The PDK used here is IHP SG13G2 with a modified .lib file: the timing, capacitance and power values were changed, while the .lef, .gds and wire RC files are unchanged. All results below are for the modified .lib, and differ from what the original PDK gives.

[config.mk]
export PLATFORM = ihp-sg13g2
export DESIGN_NAME = spi_leader_engine
export DESIGN_NICKNAME = d
export VERILOG_FILES = /design/src/rtl/spi_leader_engine.sv
export SDC_FILE = /design/constraint.sdc
export NUM_CORES = 1
export LEC_CHECK = 0
export BUFFER_PORTS_ARGS = -buffer_cell sg13g2_buf_2
export CAP_MARGIN = 20
export CORE_MARGIN = 25
export CORE_UTILIZATION = 45
export CTS_BUF_LIST = sg13g2_buf_2 sg13g2_buf_4 sg13g2_buf_8
export CTS_CLUSTER_SIZE = 7
export DETAILED_ROUTE_END_ITERATION = 10
export GPL_TIMING_DRIVEN = 1
export LIB_FILES = /design/modified/sg13g2_stdcell_typ_1p20V_25C.lib
export PLACE_DENSITY = 0.66
export SLEW_MARGIN = 15
export SYNTH_ARGS = -nofsm -noshare
export SYNTH_HDL_FRONTEND = slang
export SYNTH_SLANG_ARGS = --single-unit
[constraint.sdc]
create_clock -name clk -period 2.7 [get_ports clk]
set_input_delay 0 -clock clk [delete_from_list [all_inputs] [get_ports clk]]
set_output_delay 0 -clock clk [all_outputs]
set_load 0.02 [all_outputs]
[src/rtl/spi_leader_engine.sv]
`default_nettype none
// +--------------------------------------------------------------------------+
// | Module   : spi_leader_engine                                             |
// | Desc     : SPI leader with runtime length, CPOL/CPHA, bit order, divider |
// |            and NUM_CS active-low selects; valid/ready command, abort.    |
// | Revision : 1.0 - initial release                                        |
// +--------------------------------------------------------------------------+

module spi_leader_engine #(
  parameter int DATA_W = 32,
  parameter int NUM_CS = 4,
  parameter int DIV_W  = 8
) (
  input  logic                      clk,
  input  logic                      rst,
  input  logic                      start_valid,
  output logic                      start_ready,
  input  logic [DATA_W-1:0]         tx_data,
  input  logic [$clog2(DATA_W)-1:0] len,
  input  logic [7:0]                cs_sel,
  input  logic                      cpol,
  input  logic                      cpha,
  input  logic                      lsb_first,
  input  logic [DIV_W-1:0]          div,
  input  logic                      abort,
  output logic [DATA_W-1:0]         rx_data,
  output logic                      rx_valid,
  output logic                      cmd_err,
  output logic                      aborted,
  output logic                      busy,
  output logic                      sclk,
  output logic                      mosi,
  input  logic                      miso,
  output logic [NUM_CS-1:0]         cs_n
);

  localparam int LEN_W = $clog2(DATA_W);

  localparam logic [2:0] c_st_idle  = 3'd0;
  localparam logic [2:0] c_st_setup = 3'd1;
  localparam logic [2:0] c_st_shift = 3'd2;
  localparam logic [2:0] c_st_hold  = 3'd3;
  localparam logic [2:0] c_st_done  = 3'd4;

  localparam logic [8:0] c_num_cs = 9'(NUM_CS);

  logic [2:0]        r_state;
  logic [2:0]        w_state_nxt;
  logic [DIV_W-1:0]  r_cnt;
  logic [DIV_W-1:0]  r_div;
  logic [LEN_W:0]    r_edges;
  logic [LEN_W-1:0]  r_len;
  logic [LEN_W-1:0]  r_idx;
  logic              r_cpol;
  logic              r_cpha;
  logic              r_lsb;
  logic [DATA_W-1:0] r_tx;
  logic [DATA_W-1:0] r_rx;
  logic [DATA_W-1:0] r_rx_data;
  logic              r_sclk;
  logic              r_mosi;
  logic              r_rx_valid;
  logic              r_cmd_err;
  logic              r_aborted;
  logic [NUM_CS-1:0] r_cs_n;
  logic [NUM_CS-1:0] w_cs_dec;

  logic              w_cs_ok;
  logic              w_tick;
  logic              w_last_edge;
  logic              w_leading;
  logic [LEN_W-1:0]  w_first_idx;
  logic [LEN_W-1:0]  w_idx_nxt;
  logic              w_start;
  logic              w_reject;
  logic              w_edge;
  logic              w_advance;
  logic              w_capture;
  logic              w_abort_now;
  logic              w_finish;

  assign w_cs_ok     = ({1'b0, cs_sel} < c_num_cs);
  assign w_tick      = (r_cnt == r_div);
  // r_edges counts edges already issued; the next one is the last when 2N-1 are done
  assign w_last_edge = (r_edges == {r_len, 1'b1});
  assign w_leading   = ~r_edges[0];
  assign w_first_idx = lsb_first ? '0 : len;
  assign w_idx_nxt   = r_lsb ? (r_idx + 1'b1) : (r_idx - 1'b1);

  for (genvar i = 0; i < NUM_CS; i++) begin : g_cs_dec
    localparam logic [7:0] c_idx = 8'(i);
    assign w_cs_dec[i] = (cs_sel == c_idx);
  end

  always_ff @(posedge clk) begin
    if (rst) begin
      r_state <= c_st_idle;
    end else begin
      r_state <= w_state_nxt;
    end
  end

  always_comb begin
    w_state_nxt = r_state;
    case (r_state)
      c_st_idle: begin
        if (start_valid && w_cs_ok) w_state_nxt = c_st_setup;
      end
      c_st_setup, c_st_shift: begin
        if (abort)       w_state_nxt = c_st_idle;
        else if (w_tick) w_state_nxt = w_last_edge ? c_st_hold : c_st_shift;
      end
      c_st_hold: begin
        if (abort)       w_state_nxt = c_st_idle;
        else if (w_tick) w_state_nxt = c_st_done;
      end
      c_st_done: begin
        if (w_tick) w_state_nxt = c_st_idle;
      end
      default: w_state_nxt = c_st_idle;
    endcase
  end

  always_comb begin
    start_ready = 1'b0;
    busy        = 1'b1;
    w_start     = 1'b0;
    w_reject    = 1'b0;
    w_edge      = 1'b0;
    w_advance   = 1'b0;
    w_capture   = 1'b0;
    w_abort_now = 1'b0;
    w_finish    = 1'b0;
    case (r_state)
      c_st_idle: begin
        start_ready = 1'b1;
        busy        = 1'b0;
        w_start     = start_valid & w_cs_ok;
        w_reject    = start_valid & ~w_cs_ok;
      end
      c_st_setup, c_st_shift: begin
        w_abort_now = abort;
        w_edge      = w_tick & ~abort;
        // CPHA=1 shifts on leading edges after the first; CPHA=0 on trailing edges before the last
        w_advance   = w_edge & (r_cpha ? (w_leading & (r_edges != '0))
                                       : (~w_leading & ~w_last_edge));
        w_capture   = w_edge & (r_cpha ? ~w_leading : w_leading);
      end
      c_st_hold: begin
        w_abort_now = abort;
        w_finish    = w_tick & ~abort;
      end
      default: ;
    endcase
  end

  always_ff @(posedge clk) begin
    if (rst) begin
      r_cnt      <= '0;
      r_div      <= '0;
      r_edges    <= '0;
      r_len      <= '0;
      r_idx      <= '0;
      r_cpol     <= 1'b0;
      r_cpha     <= 1'b0;
      r_lsb      <= 1'b0;
      r_tx       <= '0;
      r_rx       <= '0;
      r_rx_data  <= '0;
      r_sclk     <= 1'b0;
      r_mosi     <= 1'b0;
      r_rx_valid <= 1'b0;
      r_cmd_err  <= 1'b0;
      r_aborted  <= 1'b0;
      r_cs_n     <= '1;
    end else begin
      r_rx_valid <= 1'b0;
      r_cmd_err  <= w_reject;
      r_aborted  <= w_abort_now;
      r_cnt      <= w_tick ? '0 : (r_cnt + 1'b1);
      if (w_start) begin
        r_cnt   <= '0;
        r_div   <= div;
        r_edges <= '0;
        r_len   <= len;
        r_idx   <= w_first_idx;
        r_cpol  <= cpol;
        r_cpha  <= cpha;
        r_lsb   <= lsb_first;
        r_tx    <= tx_data;
        r_rx    <= '0;
        r_sclk  <= cpol;
        r_mosi  <= tx_data[w_first_idx];
        r_cs_n  <= ~w_cs_dec;
      end
      if (w_edge) begin
        r_sclk  <= ~r_sclk;
        r_edges <= r_edges + 1'b1;
      end
      // miso is sampled on the same clk edge that flips sclk
      if (w_capture) r_rx[r_idx] <= miso;
      if (w_advance) begin
        r_idx  <= w_idx_nxt;
        r_mosi <= r_tx[w_idx_nxt];
      end
      if (w_finish) begin
        r_cs_n     <= '1;
        r_rx_data  <= r_rx;
        r_rx_valid <= 1'b1;
      end
      if (w_abort_now) begin
        r_cs_n <= '1;
        r_sclk <= r_cpol;
      end
    end
  end

  assign rx_data  = r_rx_data;
  assign rx_valid = r_rx_valid;
  assign cmd_err  = r_cmd_err;
  assign aborted  = r_aborted;
  assign sclk     = r_sclk;
  assign mosi     = r_mosi;
  assign cs_n     = r_cs_n;

endmodule

`default_nettype wire

[ihp-sg13g2_excerpts/config.mk]
# Some lines of ihp-sg13g2/config.mk
# The design's config.mk overrides what is set with ?=.
export DONT_USE_CELLS += \
sg13g2_lgcp_1 \
sg13g2_sighold \
sg13g2_slgcp_1 \
sg13g2_dfrbp_2
export IO_PLACER_V ?= Metal2
export IO_PLACER_H ?= Metal3
export MIN_ROUTING_LAYER    ?= Metal2
export MAX_ROUTING_LAYER    ?= Metal5
[ihp-sg13g2_excerpts/tech.lef]
# Some lines of ihp-sg13g2/lef/sg13g2_tech.lef
LAYER Metal1
  TYPE ROUTING ;
  DIRECTION HORIZONTAL ;
  PITCH 0.42 ;
  WIDTH 0.16 ;
END Metal1
LAYER Metal2
  TYPE ROUTING ;
  DIRECTION VERTICAL ;
  PITCH 0.48 ;
  WIDTH 0.20 ;
END Metal2
LAYER Metal3
  TYPE ROUTING ;
  DIRECTION HORIZONTAL ;
  PITCH 0.42 ;
  WIDTH 0.20 ;
END Metal3
LAYER Metal4
  TYPE ROUTING ;
  DIRECTION VERTICAL ;
  PITCH 0.48 ;
  WIDTH 0.20 ;
END Metal4
LAYER Metal5
  TYPE ROUTING ;
  DIRECTION HORIZONTAL ;
  PITCH 0.42 ;
  WIDTH 0.20 ;
END Metal5
# Some lines of ihp-sg13g2/lef/sg13g2_stdcell.lef
SITE CoreSite
  CLASS CORE ;
  SIZE 0.48 BY 3.78 ;
END CoreSite
[ihp-sg13g2_excerpts/setRC.tcl]
# Some lines of ihp-sg13g2/setRC.tcl
# Resistance in kohm and capacitance in pF, per um of wire. Final timing uses extracted values instead.
set_layer_rc -layer Metal2 -resistance 2.53519E-03 -capacitance 1.69121E-04
set_layer_rc -layer Metal3 -resistance 1.54329E-03 -capacitance 1.82832E-04
set_layer_rc -layer Metal4 -resistance 6.31424E-04 -capacitance 1.66454E-04
set_layer_rc -layer Metal5 -resistance 6.84051E-04 -capacitance 8.57431E-05
set_wire_rc -signal -resistance 2.07259E-03 -capacitance 1.73072E-04
set_wire_rc -clock -resistance 2.48603E-03 -capacitance 1.44812E-04
[ihp-sg13g2_excerpts/modified/cells.lib]
/* modified .lib (not the original values) */
/* An excerpt, not the whole library; the values are the modified ones that the flow read. It holds,
   for a selection of cell families, the type with the most instances after synthesis of the first
   run. It also covers part of the worst setup path after layout of the first run. Some of that
   path's arcs have their delay table, with only the index points near the path's slews and loads.
   Where several tables fit an arc's edges, the slowest sets its delay; tables that set no delay on
   this path are left out. The other tables are samples, cut to their first index points. Everything
   else is left out. */
/* /design/modified/sg13g2_stdcell_typ_1p20V_25C.lib (modified) */
library (sg13g2_stdcell_typ_1p20V_25C) {
  delay_model : table_lookup;
  capacitive_load_unit (1,pf);
  leakage_power_unit : "1pW";
  time_unit : "1ns";
  voltage_unit : "1V";
  input_threshold_pct_fall : 50;
  input_threshold_pct_rise : 50;
  nom_voltage : 1.2;
  output_threshold_pct_fall : 50;
  output_threshold_pct_rise : 50;
  slew_lower_threshold_pct_fall : 20;
  slew_lower_threshold_pct_rise : 20;
  slew_upper_threshold_pct_fall : 80;
  slew_upper_threshold_pct_rise : 80;
  power_lut_template (POWER_7x7ds1) {
    variable_1 : input_transition_time;
    variable_2 : total_output_net_capacitance;
  }
  lu_table_template (TIMING_DELAY_7x7ds1) {
    variable_1 : input_net_transition;
    variable_2 : total_output_net_capacitance;
  }
  power_lut_template (passive_POWER_7x1ds1) {
    variable_1 : input_transition_time;
  }
  cell (sg13g2_a21oi_1) {
    area : 9.072;
    cell_leakage_power : 132.793;
    pin (Y) {
      direction : "output";
      function : "!((A1*A2)+B1)";
      max_capacitance : 0.3;
      timing () {
        related_pin : "A1";
        timing_sense : negative_unate;
        timing_type : combinational;
        cell_rise (TIMING_DELAY_7x7ds1) {
          index_1 ("0.0186, 0.0966, 0.174");
          index_2 ("0.001, 0.0234, 0.039");
          values ( \
            "0.0422192, 0.160833, 0.241862", \
            "0.065383, 0.190046, 0.271457", \
            "0.0780629, 0.214607, 0.297054" \
          );
        }
      }
      internal_power () {
        related_pin : "B1";
        rise_power (POWER_7x7ds1) {
          index_1 ("0.0186, 0.0966, 0.174");
          index_2 ("0.001, 0.0234");
          values ( \
            "0.00324103, 0.00388768", \
            "0.00315512, 0.00352801", \
            "0.00337768, 0.00341738" \
          );
        }
      }
    }
    pin (A1) {
      direction : "input";
      capacitance : 0.00394824;
    }
    pin (A2) {
      direction : "input";
      capacitance : 0.00399483;
    }
    pin (B1) {
      direction : "input";
      capacitance : 0.00377056;
    }
  }
  cell (sg13g2_and2_1) {
    area : 9.072;
    cell_leakage_power : 224.304;
    pin (X) {
      direction : "output";
      function : "(A*B)";
      max_capacitance : 0.3;
      timing () {
        related_pin : "A";
        timing_sense : positive_unate;
        timing_type : combinational;
        cell_rise (TIMING_DELAY_7x7ds1) {
          index_1 ("0.0186, 0.0966, 0.174");
          index_2 ("0.001, 0.0234");
          values ( \
            "0.053038, 0.108066", \
            "0.0787898, 0.134596", \
            "0.0956888, 0.152156" \
          );
        }
      }
    }
    pin (A) {
      direction : "input";
      capacitance : 0.00284767;
    }
    pin (B) {
      direction : "input";
      capacitance : 0.00284045;
    }
  }
  cell (sg13g2_buf_1) {
    area : 7.2576;
    cell_leakage_power : 114.73;
    pin (X) {
      direction : "output";
      function : "A";
      max_capacitance : 0.3;
      timing () {
        related_pin : "A";
        timing_sense : positive_unate;
        timing_type : combinational;
        cell_rise (TIMING_DELAY_7x7ds1) {
          index_1 ("0.0186, 0.0966, 0.174");
          index_2 ("0.001, 0.0234");
          values ( \
            "0.052683, 0.122234", \
            "0.0879528, 0.158182", \
            "0.110015, 0.181026" \
          );
        }
      }
    }
    pin (A) {
      direction : "input";
      capacitance : 0.00215022;
    }
  }
  cell (sg13g2_dfrbpq_1) {
    area : 48.9888;
    cell_leakage_power : 464.57;
    pin (Q) {
      direction : "output";
      function : "IQ";
      max_capacitance : 0.3;
      timing () {
        related_pin : "CLK";
        timing_sense : non_unate;
        timing_type : rising_edge;
        cell_fall (TIMING_DELAY_7x7ds1) {
          index_1 ("0.0186, 0.0966");
          index_2 ("0.0234, 0.039");
          values ( \
            "0.17775, 0.207171", \
            "0.209825, 0.239363" \
          );
        }
      }
    }
    pin (CLK) {
      direction : "input";
      capacitance : 0.00318513;
      internal_power () {
        rise_power (passive_POWER_7x1ds1) {
          index_1 ("0.0186, 0.0966");
          values ( \
            "0.0159074, 0.0153511" \
          );
        }
      }
    }
    pin (D) {
      direction : "input";
      capacitance : 0.00163256;
    }
    pin (RESET_B) {
      direction : "input";
      capacitance : 0.00584966;
    }
    ff (IQ,IQN) {
      clear : "RESET_B'";
      clocked_on : "CLK";
      next_state : "D";
    }
  }
  cell (sg13g2_inv_1) {
    area : 5.4432;
    cell_leakage_power : 80.6441;
    pin (Y) {
      direction : "output";
      function : "!(A)";
      max_capacitance : 0.3;
      timing () {
        related_pin : "A";
        timing_sense : negative_unate;
        timing_type : combinational;
        cell_rise (TIMING_DELAY_7x7ds1) {
          index_1 ("0.0186, 0.0966, 0.174");
          index_2 ("0.001, 0.0234");
          values ( \
            "0.0164518, 0.0679175", \
            "0.0318667, 0.101903", \
            "0.0395674, 0.128824" \
          );
        }
      }
    }
    pin (A) {
      direction : "input";
      capacitance : 0.00283878;
    }
  }
  cell (sg13g2_mux2_1) {
    area : 18.144;
    cell_leakage_power : 337.484;
    pin (X) {
      direction : "output";
      function : "(!S*A0)+(S*A1)";
      max_capacitance : 0.3;
      timing () {
        related_pin : "S";
        timing_sense : negative_unate;
        timing_type : combinational;
        when : "(A0 * !A1)";
        cell_fall (TIMING_DELAY_7x7ds1) {
          index_1 ("0.0966, 0.174");
          index_2 ("0.001, 0.0234");
          values ( \
            "0.149633, 0.207057", \
            "0.168141, 0.225463" \
          );
        }
      }
    }
    pin (A0) {
      direction : "input";
      capacitance : 0.00311422;
    }
    pin (A1) {
      direction : "input";
      capacitance : 0.00323076;
    }
    pin (S) {
      direction : "input";
      capacitance : 0.00565635;
    }
  }
  cell (sg13g2_nand2_1) {
    area : 7.2576;
    cell_leakage_power : 86.9328;
    pin (Y) {
      direction : "output";
      function : "!(A*B)";
      max_capacitance : 0.3;
      internal_power () {
        related_pin : "B";
        rise_power (POWER_7x7ds1) {
          index_1 ("0.0186, 0.0966");
          index_2 ("0.001, 0.0234");
          values ( \
            "0.00180306, 0.00193944", \
            "0.00166205, 0.00181361" \
          );
        }
      }
    }
    pin (A) {
      direction : "input";
      capacitance : 0.00288593;
    }
    pin (B) {
      direction : "input";
      capacitance : 0.00297812;
    }
  }
  cell (sg13g2_nand3_1) {
    area : 9.072;
    pin (Y) {
      direction : "output";
      function : "!(A*B*C)";
      max_capacitance : 0.3;
      timing () {
        related_pin : "A";
        timing_sense : negative_unate;
        timing_type : combinational;
        cell_fall (TIMING_DELAY_7x7ds1) {
          index_1 ("0.174, 0.3294, 0.6408");
          index_2 ("0.001, 0.0234");
          values ( \
            "0.0727882, 0.21448", \
            "0.0919241, 0.264526", \
            "0.119721, 0.341436" \
          );
        }
      }
    }
    pin (A) {
      direction : "input";
      capacitance : 0.00287977;
    }
    pin (B) {
      direction : "input";
      capacitance : 0.00300949;
    }
    pin (C) {
      direction : "input";
      capacitance : 0.00297917;
    }
  }
  cell (sg13g2_nor2_1) {
    area : 7.2576;
    cell_leakage_power : 93.7036;
    pin (Y) {
      direction : "output";
      function : "!(A+B)";
      max_capacitance : 0.3;
      timing () {
        related_pin : "B";
        timing_sense : negative_unate;
        timing_type : combinational;
        cell_rise (TIMING_DELAY_7x7ds1) {
          index_1 ("0.174, 0.3294");
          index_2 ("0.001, 0.0234");
          values ( \
            "0.0961169, 0.321571", \
            "0.11905, 0.401018" \
          );
        }
      }
    }
    pin (A) {
      direction : "input";
      capacitance : 0.00352719;
    }
    pin (B) {
      direction : "input";
      capacitance : 0.00338611;
    }
  }
  cell (sg13g2_nor4_2) {
    area : 21.7728;
    pin (Y) {
      direction : "output";
      function : "!(A+B+C+D)";
      max_capacitance : 0.6;
      timing () {
        related_pin : "B";
        timing_sense : negative_unate;
        timing_type : combinational;
        cell_rise (TIMING_DELAY_7x7ds1) {
          index_1 ("0.0186, 0.0966, 0.174, 0.3294");
          index_2 ("0.001, 0.0468, 0.078");
          values ( \
            "0.144707, 0.518444, 0.769383", \
            "0.17921, 0.554755, 0.806196", \
            "0.201666, 0.583633, 0.835606", \
            "0.232608, 0.638394, 0.891722" \
          );
        }
      }
    }
    pin (A) {
      direction : "input";
      capacitance : 0.0066803;
    }
    pin (B) {
      direction : "input";
      capacitance : 0.00663191;
    }
    pin (C) {
      direction : "input";
      capacitance : 0.00657959;
    }
    pin (D) {
      direction : "input";
      capacitance : 0.00641941;
    }
  }
  cell (sg13g2_o21ai_1) {
    area : 9.072;
    cell_leakage_power : 220.354;
    pin (Y) {
      direction : "output";
      function : "!((A1+A2)*B1)";
      max_capacitance : 0.3;
      timing () {
        related_pin : "A1";
        timing_sense : negative_unate;
        timing_type : combinational;
        cell_rise (TIMING_DELAY_7x7ds1) {
          index_1 ("0.0186, 0.0966, 0.174");
          index_2 ("0.001, 0.0234");
          values ( \
            "0.0561469, 0.187847", \
            "0.0800926, 0.215067", \
            "0.0956626, 0.238363" \
          );
        }
      }
    }
    pin (A1) {
      direction : "input";
      capacitance : 0.00300068;
    }
    pin (A2) {
      direction : "input";
      capacitance : 0.00297313;
    }
    pin (B1) {
      direction : "input";
      capacitance : 0.00285657;
    }
  }
  cell (sg13g2_or2_1) {
    area : 9.072;
    cell_leakage_power : 113.746;
    pin (X) {
      direction : "output";
      function : "(A+B)";
      max_capacitance : 0.3;
      timing () {
        related_pin : "A";
        timing_sense : positive_unate;
        timing_type : combinational;
        cell_rise (TIMING_DELAY_7x7ds1) {
          index_1 ("0.0186, 0.0966");
          index_2 ("0.001, 0.0234");
          values ( \
            "0.0512937, 0.11133", \
            "0.0851127, 0.145625" \
          );
        }
      }
    }
    pin (A) {
      direction : "input";
      capacitance : 0.00293781;
    }
    pin (B) {
      direction : "input";
      capacitance : 0.00273357;
    }
  }
  cell (sg13g2_tiehi) {
    area : 7.2576;
    cell_leakage_power : 47.0335;
    pin (L_HI) {
      direction : "output";
      function : "1";
    }
  }
  cell (sg13g2_xor2_1) {
    area : 14.5152;
    cell_leakage_power : 166.335;
    pin (X) {
      direction : "output";
      function : "(A^B)";
      max_capacitance : 0.3;
      timing () {
        related_pin : "B";
        timing_sense : positive_unate;
        timing_type : combinational;
        when : "!A";
        cell_fall (TIMING_DELAY_7x7ds1) {
          index_1 ("0.0186, 0.0966, 0.174");
          index_2 ("0.001, 0.0234");
          values ( \
            "0.0858224, 0.150389", \
            "0.118909, 0.185006", \
            "0.141439, 0.209199" \
          );
        }
      }
    }
    pin (A) {
      direction : "input";
      capacitance : 0.00712413;
    }
    pin (B) {
      direction : "input";
      capacitance : 0.00636816;
    }
  }
}
The following results are with the modified .lib, not the original.
# Cells and area after synthesis of the first run, for the excerpt's cell types

Cells by type:

| cell                          | number | area of all instances (sq um) |
|---|---|---|
| nand2_1                       | 197    | 1429.7 |
| dfrbpq_1                      | 143    | 7005.4 |
| a21oi_1                       | 103    | 934.4 |
| buf_1                         | 56     | 406.4 |
| nor2_1                        | 49     | 355.6 |
| mux2_1                        | 44     | 798.3 |
| and2_1                        | 38     | 344.7 |
| nand3_1                       | 18     | 163.3 |
| xor2_1                        | 17     | 246.8 |
| inv_1                         | 16     | 87.1 |
| o21ai_1                       | 15     | 136.1 |
| nor4_2                        | 3      | 65.3 |
| or2_1                         | 3      | 27.2 |
| tiehi                         | 1      | 7.3 |
| types not in the excerpt (18) | 92     | 1395.1 |
| all cells                     | 795    | 13402.8 |

# Cell delays on the worst setup path of the routed design of the first run

With extracted wires. A load is pins plus wire; the timer also models wire resistance, so a delay can differ from the table's value at that load.

Path kind: register to register
Launch clock arrival: 0.3174 ns

Arcs:

| cell     | timing arc | edges        | wire delay to the input (ns) | slew at the input (ns) | load (pF) | arc delay (ns) |
|---|---|---|---|---|---|---|
| dfrbpq_1 | CLK -> Q   | rise -> fall | 0.0000                       | 0.0271                 | 0.0280    | 0.1898 |
| xor2_1   | B -> X     | fall -> fall | 0.0003                       | 0.0777                 | 0.0090    | 0.1344 |
| nor4_2   | B -> Y     | fall -> rise | 0.0001                       | 0.0860                 | 0.0139    | 0.2800 |
| nand3_1  | A -> Y     | rise -> fall | 0.0002                       | 0.2365                 | 0.0213    | 0.2199 |
| nor4_2   | B -> Y     | fall -> rise | 0.0004                       | 0.1941                 | 0.0186    | 0.3537 |
| nand3_1  | C -> Y     | rise -> fall | 0.0003                       | 0.2928                 | 0.0212    | 0.2277 |
| nor2_1   | B -> Y     | fall -> rise | 0.0005                       | 0.1839                 | 0.0098    | 0.1880 |
| mux2_1   | S -> X     | rise -> fall | 0.0001                       | 0.1629                 | 0.0045    | 0.1744 |

Arrival time: 2.0872 ns
Required time: 2.9171 ns
Slack: 0.8298 ns

The following results are with the modified .lib, not the original.
==> results of run 1 <==
power by group:
| part | internal [mW] | switching, mW |
|---|---|---|
| Sequential | 4.13 | 0.00229 |
| Combinational | 0.129 | 0.105 |
| Clock | 2.32 | 0.732 |
worst max-delay path by stage:
| stage | endpoint | slack (ns) | cells after the start |
|---|---|---|---|
| floorplan | r_rx[6]$_SDFF_PP0_ | 1.13 | 9 |
| global placement | mosi$_SDFFE_PP0P_ | 0.88 | 7 |
| detailed placement | r_rx[7]$_SDFF_PP0_ | 0.84 | 7 |
| CTS | r_rx[8]$_SDFF_PP0_ | 0.82 | 7 |
| global route | r_rx[9]$_SDFF_PP0_ | 0.66 | 7 |
| finish | r_rx[7]$_SDFF_PP0_ | 0.83 | 7 |
cells in the mapped netlist (all sizes together), types with 13 or more instances:
library cell / n / area share, %
inv: 16 / 0.65
mux2: 44 / 6.0
o21ai: 15 / 1.0
dfrbpq: 143 / 52
nand3: 18 / 1.2
nor2: 50 / 2.7
xor2: 17 / 1.8
buf: 62 / 3.6
nor3: 15 / 1.2
nand2: 197 / 11
a21oi: 103 / 7.0
and2: 38 / 2.6
mux4: 13 / 3.7
nor2b: 14 / 0.95
cell families after synthesis:
| family | Yosys count |
|---|---|
| buffers and inverters | 78 |
| flip-flops | 143 |
| multiplexers | 57 |
| other | 1 |
| XOR/XNOR | 27 |
| AO/OA/AOI/OAI | 124 |
| AND/OR/NAND/NOR | 365 |
worst max-delay path, delay by kind of cell (launching register included):
kind	cells	cell delay, ns
flops	1	0.19
mux	1	0.17
xor+xnor	1	0.13
simple gates	5	1.27
layer usage:
| metal | track usage, % | routed length (um) |
|---|---|---|
| Metal2 | 18.0 | 14100 |
| Metal5 | 0 | 0 |
| Metal4 | 0.108 | 470 |
| Metal3 | 12.0 | 12100 |
metrics by stage:
stage | setup slack (ns) | utilization [%]
global placement | 0.884 | 52.5
global route | 0.659 | 60.1
CTS | 0.815 | 60.1
finish | 0.830 | 60.1
detailed placement | 0.837 | 52.5
floorplan | 1.13 | -
cell type report:
class                   instances  area, um2  share of cell area, %
inverters                      16       87.1                  0.496
clock buffers                  64       1370                   7.82
repair buffers                216       2220                   12.7
tie cells                     143       1040                   5.91
flip-flops and latches        143       7010                   39.9
multi-input cells             573       5830                   33.2
registers in the layout, summed over array words and instances (netlist names):
signal	flops
r_lsb	1
r_tx	32
r_len	5
cs_n	4
r_cnt	8
mosi	1
sclk	1
r_div	8
r_idx	5
aborted	1
r_state	3
r_edges	6
rx_valid	1
r_cpol	1
r_rx	32
cmd_err	1
r_cpha	1
rx_data	32
what timing repair did:
| item | CTS | global route |
|---|---|---|
| hold buffers | 51 | 0 |
| gates resized for setup | 0 | 0 |
| endpoints found under the hold margin | 58 | 0 |
==> flow_summary.ini, run 1 <==
[outcome]
run_status = finished, violations left
failed_checks = max-fanout violations

[finish]
finalNonFillerCells = 1155
share_of_final_layout_standard_cells_stronger_than_drive_strength_1_pct = 15.2
diodes = 0
num-fill-cells = 1582
final_net_count = 1203
area_of_all_placed_cells_without_fillers_um2 = 17600
layout_common_cells = sg13g2_nand2_1 (197), sg13g2_dfrbpq_1 (143), sg13g2_tiehi (143), sg13g2_a21oi_1 (103), sg13g2_buf_2 (103)
layout.cells.most_common = sg13g2_nand2_1
areaGrowthSynthToFinish_pct = 31.0

[timing]
worstMarginPinSlew_ns = 0.432
finalHoldWorstSlack_ns = 0.0487
post-route-min-period_ns = 1.87
max_freq_ghz = 0.535
slew_violations = 0
setup_violations_final = 0
timing.final.hold_violations = 0
final.period_utilization_pct = 69.3
finalSetupTns_ns = 0
drv_fanout = 1
slew_headroom_pct = 82.8
grt_setup_unrepaired = false
worst_clock_skew_ns = 0.00732

[global_route]
grt_antenna_before_repair = 0
pin_count_of_the_biggest_net_entering_global_routing = 17
grt_util_all_layers_pct = 7.37
grt_pass1_vias = 6576
wire_length_of_the_first_global_routing_pass_um = 42100
grt-ovfl-total = 0

[synthesis]
yosys_warnings = 1
synthFlopType = sg13g2_dfrbpq_1
netlist_instances = 795
yosysSeqAreaShare_pct = 52.3
synth_simple_gate_area_share_pct = 22.4
syn_avg_cell_area_um2 = 16.9
post_synth_mux_area_share_pct = 9.65
synth.cell_area_um2 = 13400
synthXorXnorAreaFrac_pct = 2.92
main_combinational_cell_family_by_area_after_synthesis = simple AND/OR/NAND/NOR gates
synth_cell_types = 32
synth-compound-area-share_pct = 8.51
ys_seq_elements = 143

[route]
drt-initial-drc-count = 216
final_antenna_net_count = 0
wl_per_cell_um = 23.1
totalWireLength_um = 26700
drt-vias-per-instance = 5.26
drc = 0
firstDrtPassIters = 4
num_vias = 6075

[critical_path]
critical_path_slowest_stage_cell = sg13g2_nor4_2
timing.critical_path.from = r_cnt[0]$_SDFF_PP0_
reg2reg_slack_ns = 0.83
reg2regPathDepth = 7
reg2reg_from = r_cnt[0]$_SDFF_PP0_
timing.setup.critical_path_class = reg -> reg
critPathMaxStageDelay_ns = 0.35
worst-endpoint-arrival_ns = 2.09
crit_path_end_kind = flop
worstPathMaxFanout = 5
critical_path_cell_by_cell = xor2_1, nor4_2, nand3_1, nor4_2, nand3_1, nor2_1, mux2_1
rr_endpoint = r_rx[7]$_SDFF_PP0_
startpoint_type = flop
timing.critical_path.required_ns = 2.92

[cts]
ctsLongestPathBuffers = 3
clock_root_buffer = sg13g2_buf_8
cts_setup_buffers = 0
cts_inserted_buffers = 49
clock_tree.htree_level_count = 5
clock_latency_ns = 0.32
cts_tree = done
path_clk_slew_ns = 0.03
numClockSinks = 143

[placed_design]
post-dp-hpwl_um = 20000
dp_cells = 1040
place.port_buffers = 103
gp_congestion = 0.524
detailed_place.area_um2 = 15300

[power]
power.ir.vdd_worst_mv = 15.4
p_leak_nw = 721
power_mw = 7.41
power_density_nw_per_um2 = 422

[floorplan]
core_area_um2 = 29200
die-height_um = 223
tapcell.inserted = 0
number_of_rows_created_at_floorplan = 45
fp.dieArea_um2 = 49500
io-pin-count = 104
floorplan.initialDensity_pct = 45.9
chipWidth_um = 223

[job]
max_cap_violations = 0

[min_path]
number_of_stages_on_the_worst_hold_path = 4
hp-class = in -> reg
min_to = aborted$_SDFF_PP0_
hold_path_startpoint = abort
No activity file was read; power rests on OpenSTA's default activity.
==> run 2: changes to the inputs <==
Clock period 2.7 ns to 1.9 ns, I/O delays scaled along.
The following results are with the modified .lib, not the original.
==> flow_summary.ini, run 2 (synthesis gave the netlist of run 1 again) <==
[route]
totalWireLength_um = 27300
firstDrtPassIters = 4
metal4RoutedLength_um = 258
drt-initial-drc-count = 246
final_antenna_net_count = 0
wl_per_cell_um = 23.3
num_vias = 6155
drc = 0
metal3_wirelength_um = 12300
drt-vias-per-instance = 5.27
route.layer.metal2.wl_um = 14700
top_layer = Metal4

[timing]
final.period_utilization_pct = 89.8
worst_clock_skew_ns = 0.00711
drv_fanout = 1
layout_setup_ws_ns = 0.193
finalSetupTns_ns = 0
timing.final.hold_violations = 0
slew_headroom_pct = 82.7
slew_violations = 0
setup_violations_final = 0
max_freq_ghz = 0.586
finalHoldWorstSlack_ns = 0.0515
worstMarginPinSlew_ns = 0.435
post-route-min-period_ns = 1.71
grt_setup_unrepaired = false

[finish]
area_of_all_placed_cells_without_fillers_um2 = 17700
utilization_pct = 60.4
areaGrowthSynthToFinish_pct = 31.7
share_of_final_layout_standard_cells_stronger_than_drive_strength_1_pct = 15.9
diodes = 0
layout_common_cells = sg13g2_nand2_1 (197), sg13g2_dfrbpq_1 (143), sg13g2_tiehi (143), sg13g2_buf_2 (112), sg13g2_a21oi_1 (103)
layout.cells.most_common = sg13g2_nand2_1
final_net_count = 1216

[critical_path]
worst-endpoint-arrival_ns = 1.92
timing.critical_path.required_ns = 2.12
critical_path_slowest_stage_cell = sg13g2_nor4_2
worstPathMaxFanout = 4
critical_path_cell_by_cell = xor2_1, nor4_2, nand3_1, buf_1, or4_1, nor3_2, nand2_1, mux2_1
timing.setup.critical_path_class = reg -> reg
reg2regPathDepth = 8
startpoint_type = flop
critPathMaxStageDelay_ns = 0.27
crit_path_end_kind = flop

[power]
clock_power_share_pct = 41.0
netSwitchingPower_mw = 1.17
power_density_nw_per_um2 = 596
power_switching_share_pct = 11.1
p_int_mw = 9.34
p_leak_nw = 727
power.ir.vdd_worst_mv = 21.2
p_seq_share_pct = 55.8
p_comb_share_pct = 3.2

[floorplan]
die-height_um = 223
tapcell.inserted = 0
core_area_um2 = 29200
floorplan.initialDensity_pct = 45.9
chipWidth_um = 223
number_of_rows_created_at_floorplan = 45
fp.dieArea_um2 = 49500
io-pin-count = 104

[cts]
numClockSinks = 143
post_cts_resize_count = 0
cts_inserted_buffers = 49
cts_tree = done
path_clk_slew_ns = 0.03
clock_root_buffer = sg13g2_buf_8
clock_tree.htree_level_count = 5
ctsLongestPathBuffers = 3
clock_latency_ns = 0.32

[global_route]
grt_pass1_vias = 6532
pin_count_of_the_biggest_net_entering_global_routing = 17
grt-ovfl-total = 0
grt_util_all_layers_pct = 7.53
grt_antenna_before_repair = 0
wire_length_of_the_first_global_routing_pass_um = 42700

[min_path]
hp-class = in -> reg
number_of_stages_on_the_worst_hold_path = 4

[outcome]
run_status = finished, violations left
failed_checks = max-fanout violations

[placed_design]
place.port_buffers = 103
gp_congestion = 0.520
detailed_place.area_um2 = 15500
dp_worst_setup_slack_ns = 0.154
post-dp-hpwl_um = 20300

[job]
max_cap_violations = 0
run 2: area by class of cell:
cell class | count | area, um2
Clock buffer | 64 | 1370
Sequential cell | 143 | 7010
Inverter | 16 | 87.1
Tie cell | 143 | 1040
Multi-Input combinational cell | 573 | 5830
Fill cell | 1510 | 11600
Timing Repair Buffer | 229 | 2320
run 2: repair_timing:
item,in CTS,in global routing
hold buffers,49,0
endpoints found under the setup margin,0,2
endpoints found under the hold margin,56,0
setup buffers,0,1
run 2: power groups by stage:
| stage | sequential (mW) | combinational, mW | clock, mW |
|---|---|---|---|
| final | 5.87 | 0.340 | 4.31 |
| after global routing | 5.86 | 0.367 | 4.52 |
| after CTS | 5.87 | 0.331 | 4.36 |
| after detailed placement | 5.92 | 0.240 | 0 |
| after global placement | 5.92 | 0.240 | 0 |
| after floorplan | 5.92 | 0.135 | 0 |
run 2: per-stage QoR:
step	cells	power [mW]
3_3_place_gp	1054	6.16
5_1_grt	1168	10.7
4_1_cts	1167	10.6
3_5_place_dp	1054	6.16
2_1_floorplan	937	6.05
6_report	1168	10.5
run 2: critical path, delay by kind of cell, from the launching register on:
family / cells / cell delay, ns
buffers and inverters: 1 / 0.12
AND/OR/NAND/NOR: 5 / 1.03
flip-flops: 1 / 0.18
XOR/XNOR: 1 / 0.13
multiplexers: 1 / 0.14
run 2: path summary, 6_finish.rpt:
| check | startpoint | endpoint | slack, ns |
|---|---|---|---|
| min reg2reg | rx_data[13]$_SDFFE_PP0P_ | rx_data[13]$_SDFFE_PP0P_ | 0.25 |
| min | abort | aborted$_SDFF_PP0_ | 0.05 |
| max reg2reg | r_cnt[1]$_SDFF_PP0_ | r_rx[21]$_SDFF_PP0_ | 0.19 |
| max | r_cnt[1]$_SDFF_PP0_ | r_rx[21]$_SDFF_PP0_ | 0.19 |
run 2: layer usage:
layer / global-route usage [%] / vias up
Metal5: 0 / -
Metal1: - / 3368
Metal3: 12.2 / 61
Metal2: 18.6 / 2726
Metal4: 0 / 0
==> run 3: changes to the inputs <==
Settings changed: BUFFER_PORTS_ARGS -buffer_cell sg13g2_buf_2 to -buffer_cell sg13g2_buf_4, GPL_TIMING_DRIVEN 1 to 0.
The following results are with the modified .lib, not the original.
==> flow_summary.ini, run 3 (synthesis gave the netlist of run 1 again) <==
[global_route]
grt_util_metal4_pct = 0.0628
grt-ovfl-total = 0
grt_util_metal2_pct = 19.9
grt_use_metal3_pct = 12.9
grt_antenna_before_repair = 0
pin_count_of_the_biggest_net_entering_global_routing = 17
globalRoute.busiestLayer = Metal2
wire_length_of_the_first_global_routing_pass_um = 44600
grt_pass1_vias = 6725
grt_util_all_layers_pct = 8.02

[timing]
slew_headroom_pct = 77.1
slew_violations = 0
post-route-min-period_ns = 1.77
setup_violations_final = 0
final.period_utilization_pct = 93.0
drv_fanout = 1
timing.final.hold_violations = 0
worstMarginPinSlew_ns = 0.573
layout_setup_ws_ns = 0.133
worst_clock_skew_ns = 0.00664
max_freq_ghz = 0.566

[route]
wl_per_cell_um = 24.5
final_antenna_net_count = 0
firstDrtPassIters = 4
metal4RoutedLength_um = 488
drt-initial-drc-count = 264
route.layer.metal2.wl_um = 15800
drt-vias-per-instance = 5.34
metal3_wirelength_um = 13200
totalWireLength_um = 29400
num_vias = 6421
drc = 0

[cts]
cts_inserted_buffers = 49
cts_tree = done
ctsLongestPathBuffers = 3
numClockSinks = 143
clock_root_buffer = sg13g2_buf_8
clock_tree.htree_level_count = 5
path_clk_slew_ns = 0.03
clock_latency_ns = 0.32

[critical_path]
reg2reg_slack_ns = 0.13
timing.critical_path.required_ns = 2.11
timing.setup.critical_path_class = reg -> reg
critPathMaxStageDelay_ns = 0.20
reg2reg_from = r_state[1]$_SDFFE_PP0P_
worstPathMaxFanout = 8
cp_common_cell = sg13g2_buf_2
crit_path_end_kind = flop
reg2regPathDepth = 11
critical_path_cell_by_cell = buf_1, nor2_1, buf_2, and4_1, buf_2, buf_2, buf_2, buf_1, buf_1, nand2_1, a21oi_1
worst-endpoint-arrival_ns = 1.98
critical_path_slowest_stage_cell = sg13g2_buf_1
rr_endpoint = r_len[2]$_SDFFE_PP0P_
startpoint_type = flop

[placed_design]
dp_worst_setup_slack_ns = -0.185
post-dp-hpwl_um = 22600
gp_congestion = 0.519
place.port_buffers = 100

[min_path]
number_of_stages_on_the_worst_hold_path = 4
min_to = aborted$_SDFF_PP0_
hold_path_startpoint = abort
hp-class = in -> reg

[outcome]
failed_checks = max-fanout violations
run_status = finished, violations left

[finish]
areaGrowthSynthToFinish_pct = 38.0
layout.cells.most_common = sg13g2_nand2_1
final_net_count = 1251
layout_common_cells = sg13g2_nand2_1 (196), sg13g2_dfrbpq_1 (143), sg13g2_tiehi (143), sg13g2_buf_4 (120), sg13g2_a21oi_1 (103)
share_of_final_layout_standard_cells_stronger_than_drive_strength_1_pct = 16.1
diodes = 0
num-fill-cells = 1537
utilization_pct = 63.3

[floorplan]
chipWidth_um = 223
tapcell.inserted = 0
number_of_rows_created_at_floorplan = 45
fp.dieArea_um2 = 49500
io-pin-count = 104
core_area_um2 = 29200
floorplan.initialDensity_pct = 45.9
die-height_um = 223

[job]
max_cap_violations = 0

[power]
p_leak_nw = 690
power.ir.vdd_worst_mv = 7.09
power_density_nw_per_um2 = 572
## run 3: final cells by class
class,instances,area [um2],share of cell area [%]
clock buffer,64,1370,7.42
tie,143,1040,5.61
buffer,62,477,2.58
sequential,143,7010,37.9
inverter,16,87.1,0.471
multi-input combinational,573,5830,31.5
timing repair buffer,202,2690,14.5
## run 3: worst max-delay path by stage
| stage | start | to | slack (ns) | cells after the start |
|---|---|---|---|---|
| floorplan | r_cnt[4]$_SDFF_PP0_ | r_rx[6]$_SDFF_PP0_ | 0.33 | 9 |
| global placement | r_cnt[0]$_SDFF_PP0_ | r_rx[9]$_SDFF_PP0_ | 0.02 | 9 |
| detailed placement | r_idx[0]$_SDFFE_PP0P_ | mosi$_SDFFE_PP0P_ | -0.18 | 9 |
| CTS | r_cnt[0]$_SDFF_PP0_ | rx_data[28]$_SDFFE_PP0P_ | 0.01 | 11 |
| global route | r_cnt[4]$_SDFF_PP0_ | rx_data[28]$_SDFFE_PP0P_ | -0.02 | 12 |
| finish | r_state[1]$_SDFFE_PP0P_ | r_len[2]$_SDFFE_PP0P_ | 0.13 | 11 |
## run 3: what timing repair did
item / in CTS / in global routing
pin swaps: 3 / 4
hold buffers: 49 / 0
resized for setup: 0 / 9
setup buffers: 3 / 6
hold endpoints to repair: 54 / 0
endpoints found under the setup margin: 9 / 97
## run 3: stage by stage
| step | power [mW] | hold slack, ns | TNS [ns] | area (um2) | instances |
|---|---|---|---|---|---|
| after floorplan | 6.05 | 0.0937 | 0 | 14400 | 937 |
| after global placement | 6.19 | 0.167 | 0 | 15900 | 1037 |
| after detailed placement | 6.21 | 0.169 | -0.208 | 16200 | 1081 |
| after CTS | 10.6 | 0.00996 | 0 | 18400 | 1197 |
| after global routing | 10.8 | 0.0241 | -0.0428 | 18500 | 1203 |
| final | 10.6 | 0.0351 | 0 | 18500 | 1203 |
## run 3: per-layer routing
| layer | part of all wire (%) | up-vias |
|---|---|---|
| Metal1 | - | 3448 |
| Metal2 | 54 | 2878 |
| Metal3 | 45 | 95 |
| Metal4 | 1.7 | 0 |
| Metal5 | 0 | - |
## run 3: critical path, delay by kind of cell (launching register included)
| kind | cells | cell delay, ns |
|---|---|---|
| flops | 1 | 0.14 |
| simple gates | 3 | 0.37 |
| compound gates | 1 | 0.08 |
| buf+inv | 7 | 1.06 |
## run 3: where the power goes
group	internal, mW	total [mW]	switching [mW]
sequential	5.86	5.87	0.00218
combinational	0.230	0.394	0.164
clock	3.29	4.31	1.02
